**config.mk**
```make
export PLATFORM = asap7
export DESIGN_NAME = alu_nibble_sequencer
export DESIGN_NICKNAME = d
export VERILOG_FILES = /design/src/rtl/alu_nibble_sequencer.sv
export SDC_FILE = /design/constraint.sdc
export NUM_CORES = 1
export LEC_CHECK = 0
export ABC_AREA = 1
export BUFFER_PORTS_ARGS = -buffer_cell BUFx2_ASAP7_75t_R
export CELL_PAD_IN_SITES_DETAIL_PLACEMENT = 1
export CELL_PAD_IN_SITES_GLOBAL_PLACEMENT = 1
export CORE_MARGIN = 1.5
export CORE_UTILIZATION = 45
export CORNER = WC
export DETAILED_ROUTE_END_ITERATION = 12
export PLACE_DENSITY = 0.91
export SETUP_SLACK_MARGIN = 20.0
export SLEW_MARGIN = 20
export SYNTH_ARGS = -nofsm -noshare
export SYNTH_HDL_FRONTEND = slang
export SYNTH_SLANG_ARGS = --single-unit
```
**constraint.sdc**
```tcl
# times in ps, capacitances in fF
create_clock -name clk -period 405 [get_ports clk]
set_input_delay 81 -clock clk [delete_from_list [all_inputs] [get_ports clk]]
set_output_delay 81 -clock clk [all_outputs]
set_load 1 [all_outputs]
```
**src/rtl/alu_nibble_sequencer.sv**
```systemverilog
`default_nettype none
// ============================================================================
// Module   : alu_nibble_sequencer
// Brief    : Feeds word-wide operands to a 4-bit adder one nibble per cycle,
//            chaining the carry and assembling the result plus status flags.
//            Macro ALU_SEQ_SUB_EN enables subtract (in_op=1 -> A - B).
// Revision : 1.0 - initial release
// ============================================================================
module alu_nibble_sequencer #(
    parameter int NIBBLES = 4
) (
    input  logic                 clk,
    input  logic                 rst_n,
    input  logic                 in_valid,
    output logic                 in_ready,
    input  logic [4*NIBBLES-1:0] in_a,
    input  logic [4*NIBBLES-1:0] in_b,
    input  logic                 in_op,
    output logic [3:0]           add_a,
    output logic [3:0]           add_b,
    output logic                 add_cin,
    input  logic [3:0]           add_result,
    input  logic                 add_cout,
    output logic                 out_valid,
    input  logic                 out_ready,
    output logic [4*NIBBLES-1:0] out_result,
    output logic                 out_carry,
    output logic                 out_zero,
    output logic                 out_neg,
    output logic                 out_ovf
);
    localparam int W     = 4 * NIBBLES;
    localparam int IDX_W = $clog2(NIBBLES);
    localparam logic [IDX_W-1:0] LAST_IDX = IDX_W'(NIBBLES - 1);

    typedef enum logic [1:0] {
        S_IDLE = 2'd0,
        S_RUN  = 2'd1,
        S_DONE = 2'd2
    } state_t;

    state_t           state_q;
    logic [W-1:0]     a_q;
    logic [W-1:0]     b_q;
    logic [W-1:0]     result_q;
    logic [IDX_W-1:0] idx_q;
    logic             carry_q;

    logic             w_sub;
    logic [W-1:0]     b_d;
    logic [IDX_W+1:0] w_bit_base;
    logic             w_run;

`ifdef ALU_SEQ_SUB_EN
    assign w_sub = in_op;
`else
    logic w_unused_op;
    assign w_unused_op = in_op;
    assign w_sub       = 1'b0;
`endif

    // Subtract is A + ~B + 1: the +1 comes from seeding the carry register.
    assign b_d        = in_b ^ {W{w_sub}};
    assign w_bit_base = {idx_q, 2'b00};
    assign w_run      = (state_q == S_RUN);

    always_ff @(posedge clk or negedge rst_n) begin
        if (!rst_n) begin
            state_q  <= S_IDLE;
            a_q      <= '0;
            b_q      <= '0;
            result_q <= '0;
            idx_q    <= '0;
            carry_q  <= 1'b0;
        end else begin
            case (state_q)
                S_IDLE: begin
                    if (in_valid) begin
                        a_q     <= in_a;
                        b_q     <= b_d;
                        idx_q   <= '0;
                        carry_q <= w_sub;
                        state_q <= S_RUN;
                    end
                end
                S_RUN: begin
                    result_q[w_bit_base +: 4] <= add_result;
                    carry_q                   <= add_cout;
                    idx_q                     <= idx_q + 1'b1;
                    if (idx_q == LAST_IDX) begin
                        state_q <= S_DONE;
                    end
                end
                S_DONE: begin
                    if (out_ready) begin
                        state_q <= S_IDLE;
                    end
                end
                default: state_q <= S_IDLE;
            endcase
        end
    end

    assign in_ready  = (state_q == S_IDLE);
    assign out_valid = (state_q == S_DONE);

    assign add_a   = w_run ? a_q[w_bit_base +: 4] : 4'h0;
    assign add_b   = w_run ? b_q[w_bit_base +: 4] : 4'h0;
    assign add_cin = w_run & carry_q;

    // Result and flags are masked outside DONE so an aborted or in-flight
    // transaction never shows partial data.
    assign out_result = out_valid ? result_q : '0;
    assign out_carry  = out_valid & carry_q;
    assign out_zero   = out_valid & (result_q == '0);
    assign out_neg    = out_valid & result_q[W-1];
    assign out_ovf    = out_valid & (a_q[W-1] == b_q[W-1]) & (result_q[W-1] != a_q[W-1]);

endmodule
`default_nettype wire

```
# Word level (Yosys, flattened, before mapping)
# Cells that the tools add are included.
# totals
input_bits	42
output_inout_bits	31
regBits	53
elab_cells	44
# op_classes
n_reduce_logical	6
n_eq_ne	8
bitwise_logic	6
muxes	12
n_shift	4
add_sub_neg	2
# ops
operator	count
16-bit by 5-bit variable part select with 4-bit output	2
16-bit bitwise mux	1
16-bit logical NOT	1
16-bit two-way mux	1
4-bit by 6-bit variable shift with 16-bit output, first input constant	1
4-bit by 6-bit variable part select with 16-bit output	1
2-bit two-way mux	4
4-bit two-way mux	2
1-bit AND	6
4-bit negator with 6-bit output	1
2-bit one-hot mux with 3 select lines	1
2-bit equality test, second input constant	2
2-bit by 1-bit != test with 1-bit output, second input constant	2
2-bit one-hot mux with 2 select lines	1
2-bit AND reduction	2
3-bit AND reduction	1
2-bit by 1-bit adder with 2-bit output, second input constant	1
2-bit by 1-bit equality test with 1-bit output, second input constant	1
2-bit logical NOT	1
2-bit != test, second input constant	1
1-bit one-hot mux with 2 select lines	1
2-bit nonzero test	1
1-bit equality test	1
1-bit two-way mux	1
1-bit != test	1

# Logic depth before layout (Yosys ltp)
# Gate-level depths: netlist of the first run.
# depth
ltp_word	3
ltp_mapped	6

# Worst setup path before layout of the first run
# No wires, ideal clock.
# synth_timing
path_kind	register to output
startpoint	reg state_q[1]
endpoint	out out_zero
required_ps	324.0
n_path_buf	1
stages_incl_launch_ff	6
t_arrival_ps	285.6
setup_slack_ps	38.4
cell_sequence	DFFASRHQNx1 > INVx2 > NAND2x1 > BUFx6f > OR3x1 > NOR2x1
# synth_between
elab_chain_cells	2
# synth_lines
element	line	source
from (decl)	42	state_t state_q;
from (signal assigned)	69	state_q <= S_IDLE;
from (signal assigned)	83	state_q <= S_RUN;
from (signal assigned)	91	state_q <= S_DONE;
2-bit equality test	105	assign out_valid = (state_q == S_DONE);
1-bit AND	115	assign out_zero = out_valid & (result_q == '0);
to (decl)	28	output logic out_zero,
# No other way between the ends.

# Worst setup path in the final report of the first run
# layout_timing
startpoint	reg idx_q[0]
endpoint	out add_a[1]
# layout_between
elab_chain_cells	2
# layout_lines
element	line	source
from (decl)	46	logic [IDX_W-1:0] idx_q;
from (signal assigned)	89	idx_q <= idx_q + 1'b1;
16-bit by 5-bit variable part select with 4-bit output	107	assign add_a = w_run ? a_q[w_bit_base +: 4] : 4'h0;
4-bit two-way mux	107	
to (decl)	19	output logic [3:0] add_a,
# No other way between the ends.

==> qor.csv, run 1 <==
metric,value,unit
synth_simple_gate_area_frac,0.266,
cp_slowest_cell,DFFASRHQNx1,
fin_area,61.1,sq um
first_global_vias,3292,
finalCriticalPeriod,478,ps
synth_comb_area_leader,simple AND/OR/NAND/NOR gates,
hold_violations,0,
violations,negative setup slack,
clock_tree.buffer_depth,2,
dieArea,173,sq um
synth_cell_types,26,
cts_max_level,2,
cap_violations,0,
rr_endpoint,b_q[10]$_DFFE_PN0P_,
vdd_drop_max,3.81,mV
initial_core_util,0.459,
synth-adder-area-share,0,
syn_inst,305,
fmax,2090,MHz
fin_ws,-73.5,ps
switching_share,0.444,
firstDrtPassIters,2,
p_per_area,12800,nW/um^2
yosys_warnings,1,
worstPathCellList,BUFx3 > INVx3 > BUFx6f > NOR2x1 > OAI21x1 > AOI21x1 > BUFx3,
clock_power_share,0.073,
io_buffers,71,
cts_tree,done,
die_w,13.1,um
power_leakage,663,nW
cp_max_fo,8,
synthArstFlopShare,1.00,
seq_area_frac_synth,0.434,
share_seq_of_total_power,0.348,
final.period_utilization,1.18,
vias_per_cell,6.00,
cp-start-kind,flop,
r2r-start,state_q[0]$_DFFE_PN0P_,
drive_gt1_frac,0.405,
clock-root-buffer,BUFx2,
numClockSinks,53,
r2r_cells,6,
avgRoutedWirePerCell,2.03,um
grt_first_pass_wirelength,1660,um
reg2reg_slack,29,ps
combinationalPowerShare,0.579,
p_sw,346,uW
critical-path-top-delay-family,buffers and inverters,
cpMostUsedCell,BUFx3,
nNetsFinal,518,
grt_max_degree,35,
wirelength,1120,um
required,324,ps
synthFlopType,DFFASRHQNx1,
cts-buffers-inserted,5,
synth-xor-area-share,0,
num_rows,37,
min_from,in_b[15],
via_count,3308,
place_congestion,0.508,
core-area,101,sq um
drt_iter0_markers,47,
crit_buf_inv,4,
avgSynthCellArea,0.152,sq um
ant_nets,0,
dpl.hpwl,801,um
rsz0062_at_grt,yes,
antennaDiodeCount,0,
end_kind,primary output,
p_total,780,uW
status,"complete, but fails checks",
dieHeight,13.1,um
p_int,433,uW
slew_violations,0,
cts.clk_slew.worst_paths,73,ps
hold_path_depth,3,
hp-class,in -> reg,
worstSkewPairLatency,87,ps
placed_area,55.3,sq um
io_pins,73,
pre_cts_ws,-2.23,ps
worst_ep_arrival_time,397,ps
worst_slew_pin_slew,135,ps
fin_skew,8.82,ps
crit_type,reg -> out,
hold_end,b_q[15]$_DFFE_PN0P_,
max_slew_margin,0.577,
setup_viol,31,
slowest_delay,118,ps
grt_util_all_layers,0.0729,
grt-ovfl-total,0,
area_growth,32.1,%
syn_area,46.3,sq um
drcViolationCount,0,
synth_compound_gate_area_share,0.204,
ys_seq_elements,53,
[cell type report]
| cell class | count | area (sq um) |
|---|---|---|
| tie cells | 53 | 2.32 |
| clock buffers | 7 | 0.612 |
| fillers | 745 | 39.7 |
| flip-flops and latches | 53 | 20.1 |
| clock inverters | 1 | 0.0729 |
| multi-input cells | 205 | 22.8 |
| well taps | 74 | 2.16 |
| repair buffers | 127 | 11.5 |
| repair inverters | 1 | 0.0729 |
| inverters | 30 | 1.52 |
[power by group through the flow]
stage                     combinational, mW  clock (mW)  sequential, mW
final                                 0.451      0.0570           0.272
after detailed placement              0.367           0           0.276
after global routing                  0.475      0.0601           0.276
after global placement                0.358           0           0.273
after floorplan                       0.318           0           0.269
after CTS                             0.412      0.0573           0.269
[cell families (layout without fill, tap and decap cells)]
group | count (synthesis) | count (layout)
AO/OA/AOI/OAI | 83 | 83
buffers and inverters | 48 | 166
flip-flops | 53 | 53
other | 1 | 53
AND/OR/NAND/NOR | 120 | 122
[synth_stat cells, types with 2 or more instances]
master | n | share of area
BUFx12f | 5 | 0.028
NOR2x2 | 2 | 0.0063
NAND2x2 | 26 | 0.082
INVx3 | 2 | 0.0032
AO21x2 | 4 | 0.0088
OR3x1 | 14 | 0.026
DFFASRHQNx1 | 53 | 0.43
AO21x1 | 15 | 0.028
AOI21x1 | 8 | 0.020
BUFx6f | 7 | 0.022
NAND2x1 | 34 | 0.064
BUFx3 | 2 | 0.0038
INVx2 | 2 | 0.0025
OAI21x1 | 47 | 0.12
AOI22x1 | 8 | 0.025
INVx1 | 25 | 0.024
BUFx4f | 3 | 0.0076
NOR2x1 | 40 | 0.076
[state kept, by name, summed over array words and instances (netlist names)]
register,count
carry_q,1
state_q,2
idx_q,2
b_q,16
a_q,16
result_q,16
[through the flow]
stage | hold slack, ps | setup TNS (ps) | utilization | cells
finish | 7.22 | -1578 | 0.606 | 551
CTS | 7.25 | -1562 | 0.580 | 530
detailed placement | 82.6 | -2.23 | 0.548 | 509
global route | 0.330 | -2141 | 0.606 | 551
floorplan | 52.8 | 0 | - | 357
global placement | 81.7 | 0 | 0.548 | 509
[cell usage in the layout, fill, tap and decap left out, drive strengths merged]
master,n
AND3,3
AOI21,8
AOI22,8
AND2,1
NAND3,1
NOR2,42
AO22,1
TIEHI,53
BUF,134
OAI21,47
AO21,19
NAND2,61
DFFASRHQN,53
INV,32
OR3,14
[worst register-to-register path, delay by kind of cell, from the launching register on]
family | cells | stage delay [ps]
buf+inv | 3 | 126
flops | 1 | 124
simple gates | 2 | 82
compound gates | 1 | 14
[repair_timing]
| action | 4_1_cts | 5_1_grt |
|---|---|---|
| cloned | 1 | 3 |
| pin swaps | 2 | 8 |
| hold buffers | 2 | 0 |
| resized for setup | 54 | 27 |
| endpoints found under the setup margin | 31 | 65 |
| hold endpoints to repair | 12 | 0 |
| setup buffers | 11 | 21 |
[per-layer routing]
layer  vias up  wire (um)  track usage
M1        1266          -            -
M2        1821        371        0.147
M3         179        621        0.162
M4          42         86       0.0221
M5           0         42       0.0204
M6           0          0            0
M7           -          0            0
[worst max path at each step]
stage | from | cells after the start | endpoint
after global routing | idx_q[0]$_DFFE_PN0P_ | 7 | add_b[2]
after floorplan | state_q[1]$_DFFE_PN0P_ | 5 | out_zero
final | idx_q[0]$_DFFE_PN0P_ | 7 | add_a[1]
after global placement | idx_q[1]$_DFFE_PN0P_ | 5 | add_a[0]
after detailed placement | idx_q[1]$_DFFE_PN0P_ | 5 | add_a[0]
after CTS | idx_q[0]$_DFFE_PN0P_ | 6 | add_a[0]
Note: power is estimated with default switching activity, not from simulation.
==> run 2: changes to the inputs <==
PLACE_DENSITY = unset   (was 0.91)
PLACE_DENSITY_LB_ADDON = 0.1   (was unset)
==> run 2 against run 1 <==
The flow still finishes with violations (negative setup slack). Die area is the same. Power grew 2.7%. Cell count grew 2.5%. Largest cell class unchanged. Routed wire length shrank 1.5%. Core utilization grew 2.1 points. Setup slack lost 4.1 ps. Critical endpoint unchanged. Critical path type unchanged. Non-clock buffer count grew 13. Critical path depth shrank 1. Hold slack lost 2.0 ps.
==> qor.csv, run 2 (synthesis gave the netlist of run 1 again) <==
metric,value,unit
dieArea,173,sq um
p_per_area,12700,nW/um^2
clock-root-buffer,BUFx2,
dieHeight,13.1,um
grt_first_pass_wirelength,1650,um
wl_m3,553,um
reg.largest.list,"a_q (16), b_q (16), result_q (16)",
drcViolationCount,0,
initial_core_util,0.459,
worst_ep_arrival_time,402,ps
switching_share,0.435,
io_buffers,71,
via_count,3442,
die_w,13.1,um
share_seq_of_total_power,0.342,
vdd_drop_max,4.38,mV
m2Wirelength,409,um
top_layer,M5,
fin_skew,11.3,ps
status,"complete, but fails checks",
grt-ovfl-total,0,
hold_violations,0,
max_slew_margin,0.467,
io_pins,73,
fmax,2070,MHz
cp_max_fo,6,
grt_util_all_layers,0.0732,
fin_ws,-77.6,ps
required,324,ps
cap_violations,0,
rsz0062_at_grt,yes,
vias_per_cell,6.09,
drive_gt1_frac,0.422,
cts_tree,done,
combinationalPowerShare,0.587,
area_growth,36.8,%
cp-start-kind,flop,
worstPathCellList,INVx4 > BUFx6f > BUFx3 > OAI21x1 > AOI21x1 > BUFx3,
slew_violations,0,
pre_cts_ws,1.76,ps
cts.clk_slew.worst_paths,74,ps
wirelength,1100,um
routed-wl-m4,94,um
end_kind,primary output,
setup_viol,31,
cp_slowest_cell,DFFASRHQNx1,
worst_slew_pin_slew,171,ps
numClockSinks,53,
core-area,101,sq um
first_global_vias,3257,
num_rows,37,
dpl.hpwl,762,um
ant_nets,0,
layout_commonest_cell,BUFx2,
grt_max_degree,31,
final.period_utilization,1.19,
p_sw,348,uW
clock_tree.buffer_depth,2,
cts-buffers-inserted,5,
firstDrtPassIters,2,
p_int,452,uW
clock_power_share,0.071,
crit_type,reg -> out,
avgRoutedWirePerCell,1.95,um
nNetsFinal,532,
finalCriticalPeriod,483,ps
cts_max_level,2,
violations,negative setup slack,
antennaDiodeCount,0,
power_leakage,711,nW
finalSetupTns,-1786,ps
drt_iter0_markers,32,
layout_common_cells,"79 x BUFx2, 53 x DFFASRHQNx1, 53 x TIEHIx1",
hp-class,in -> async,
worstSkewPairLatency,91,ps
place_congestion,0.517,
cpMostUsedCell,BUFx3,
slowest_delay,131,ps
## run 2: cell types whose count changed in the layout (fill, tap and decap cells not counted), moves of 2 or more
cell,delta
BUFx6f,+9
BUFx2,+4
BUFx3,-2
INVx2,-2
INVx4,+2
NOR2x1,-2
NOR2x2,+2
## run 2: critical path, delay by kind of cell, from the launching register on
kind | cells | cell delay [ps]
AOI/OAI and AO/OA | 2 | 51
buffers and inverters | 4 | 126
DFF | 1 | 131
## run 2: power by group through the flow
stage | registers, mW | clock network [mW] | logic [mW]
6_report | 0.274 | 0.0569 | 0.470
5_1_grt | 0.278 | 0.0612 | 0.492
4_1_cts | 0.271 | 0.0580 | 0.430
3_5_place_dp | 0.272 | 0 | 0.366
3_3_place_gp | 0.271 | 0 | 0.360
2_1_floorplan | 0.269 | 0 | 0.318
## run 2: final timing paths
path	cells after the start	end	slack (ps)	start
min in group clk	3	a_q[13]$_DFFE_PN0P_	6	in_a[13]
setup / recovery	6	add_a[1]	-78	idx_q[1]$_DFFE_PN0P_
hold / removal	1	result_q[4]$_DFFE_PN0P_	5	rst_n
max in group asynchronous	2	b_q[3]$_DFFE_PN0P_	268	rst_n
hold reg to reg	1	b_q[6]$_DFFE_PN0P_	78	b_q[6]$_DFFE_PN0P_
setup reg to reg	7	result_q[3]$_DFFE_PN0P_	22	idx_q[1]$_DFFE_PN0P_
## run 2: final cells by class
cell class | count | area (sq um)
clock buffer | 7 | 0.612
clock inverter | 1 | 0.0729
fill | 748 | 37.6
inverter | 30 | 1.55
multi-input combinational | 206 | 23.1
sequential | 53 | 20.1
tap | 74 | 2.16
tie | 53 | 2.32
timing repair buffer | 140 | 13.3
timing repair inverter | 1 | 0.0729
## run 2: per-stage QoR
stage	power [mW]	cell area (sq um)	hold slack (ps)	utilization	cells
after floorplan	0.587	48.6	52.8	-	357
after global placement	0.631	55.2	81.9	0.547	508
after detailed placement	0.638	55.2	82.5	0.547	508
after CTS	0.759	60.2	0.512	0.597	540
after global routing	0.831	63.3	-1.14	0.628	565
final	0.801	63.3	5.23	0.628	565
## run 2: what timing repair did
item                                    4_1_cts  5_1_grt
endpoints found under the hold margin         5       10
pin swaps                                    18        8
endpoints found under the setup margin       35       73
setup buffers                                17       17
gates resized for setup                      82       28
hold buffers                                  5       10
cloned                                        4        2
## run 2: routing by layer
layer,GRT usage,vias up
M1,-,1296
M4,0.0218,48
M7,0,-
M2,0.162,1886
M5,0.0252,0
M6,0,0
M3,0.147,212
==> run 3: changes to the inputs <==
REMOVE_ABC_BUFFERS = 1   (was unset)
==> run 3 against run 2 <==
The flow still finishes with violations (negative setup slack). Clock-buffer cell count increased by 1. Register-to-register slack about the same. Setup slack improved by 6.3 ps. Combinational power decreased by 14%. Non-clock buffer count decreased by 23. Design area decreased by 3.9%. First-iteration DRC count increased by 75%. Power decreased by 6.3%. Via count decreased by 7.5%. Cell count decreased by 4.6%. Critical path type unchanged. Die area unchanged. Sequential power about the same.
==> qor.csv, run 3 (synthesis gave the netlist of run 1 again) <==
metric,value,unit
cts.clk_slew.worst_paths,70,ps
grt_first_pass_wirelength,1590,um
hold_violations,0,
vdd_drop_max,4.87,mV
antennaDiodeCount,0,
max_slew_margin,0.638,
clock-root-buffer,BUFx2,
num_rows,37,
first_global_vias,3219,
cts_tree,done,
drcViolationCount,0,
end_kind,primary output,
dpl.hpwl,705,um
required,324,ps
wirelength,964,um
cp-start-kind,flop,
cts-buffers-inserted,5,
dieArea,173,sq um
whs,6.26,ps
rsz0062_at_grt,yes,
layout_commonest_cell,BUFx2,
nNetsFinal,506,
reg.largest.list,"a_q (16), b_q (16), result_q (16)",
violations,negative setup slack,
wl_m3,497,um
cts_max_level,2,
routed-wl-m4,58,um
drt_iter0_markers,56,
clock_tree.buffer_depth,2,
core-area,101,sq um
layout_common_cells,"74 x BUFx2, 53 x DFFASRHQNx1, 53 x TIEHIx1",
worstSkewPairLatency,87,ps
grt_util_all_layers,0.0695,
power_leakage,657,nW
hp-class,in -> async,
pre_cts_ws,11.9,ps
drive_gt1_frac,0.398,
utilization,0.603,
cap_violations,0,
final.period_utilization,1.18,
avgRoutedWirePerCell,1.79,um
setup_viol,31,
cp_max_fo,7,
placed_area,54.9,sq um
place_congestion,0.515,
via_count,3183,
dieHeight,13.1,um
worst_ep_arrival_time,395,ps
worst_slew_pin_slew,116,ps
p_per_area,12300,nW/um^2
fin_ws,-71.3,ps
vias_per_cell,5.91,
area_growth,31.4,%
grt_max_degree,54,
firstDrtPassIters,2,
fin_area,60.8,sq um
fmax,2100,MHz
m2Wirelength,371,um
crit_type,reg -> out,
die_w,13.1,um
io_buffers,71,
finalCriticalPeriod,476,ps
status,"complete, but fails checks",
numClockSinks,53,
slew_violations,0,
io_pins,73,
ant_nets,0,
initial_core_util,0.459,
grt-ovfl-total,0,
fin_skew,9.88,ps
[run 3: cell count changes in the layout (fill, tap and decap cells not counted), moves of 2 or more]
cell    previous run  this run
BUFx10             0         2
BUFx2             79        74
BUFx3             38        29
BUFx6f            20        10
INVx3              3         1
NOR2x1            26        23
NOR2x2            16        19
[run 3: worst max-delay path: stages, from the launching register on]
cell	delay, ps
DFFASRHQNx1	138
INVx4	24
NOR2x1	25
BUFx6f	40
AOI22x1	29
AOI21x1	18
BUFx2	33
[run 3: layout make-up]
cell class | instances | area [sq um]
repair buffers | 117 | 10.9
multi-input cells | 204 | 23.0
fillers | 760 | 40.1
tie cells | 53 | 2.32
well taps | 74 | 2.16
flip-flops and latches | 53 | 20.1
inverters | 30 | 1.52
clock buffers | 8 | 0.919
[run 3: layer usage]
layer	share of wire	track usage
M7	0	0
M6	0	0
M5	0.038	0.0197
M4	0.060	0.0221
M3	0.52	0.147
M2	0.38	0.148
[run 3: path summary, 6_finish.rpt]
check,startpoint,endpoint,slack [ps],depth (start not counted)
min reg2reg,b_q[1]$_DFFE_PN0P_,b_q[1]$_DFFE_PN0P_,79,1
max reg2reg,state_q[0]$_DFFE_PN0P_,result_q[8]$_DFFE_PN0P_,21,5
min in group clk,in_a[11],a_q[11]$_DFFE_PN0P_,9,3
max,idx_q[1]$_DFFE_PN0P_,add_a[3],-71,6
min,rst_n,result_q[11]$_DFFE_PN0P_,6,2
max in group asynchronous,rst_n,a_q[15]$_DFFE_PN0P_,286,3
[run 3: power breakdown]
group | switching, mW | leakage (nW) | internal [mW]
clock | 0.0373 | 15.6 | 0.0312
combinational | 0.223 | 518 | 0.182
sequential | 0.0677 | 123 | 0.208
total | 0.328 | 657 | 0.421
[run 3: what timing repair did]
| item | in CTS | in global routing |
|---|---|---|
| endpoints found under the setup margin | 35 | 48 |
| endpoints found under the hold margin | 1 | 26 |
| gates cloned | 2 | 0 |
| hold buffers | 1 | 8 |
| setup buffers | 12 | 2 |
| resized for setup | 63 | 11 |
| pin swaps | 6 | 3 |
[run 3: per-stage QoR]
| step | std cells | power [mW] | TNS [ps] |
|---|---|---|---|
| after global routing | 539 | 0.784 | -2182 |
| final | 539 | 0.750 | -1620 |
| after global placement | 505 | 0.627 | 0 |
| after floorplan | 339 | 0.543 | -1126 |
| after CTS | 527 | 0.745 | -1569 |
| after detailed placement | 505 | 0.634 | 0 |
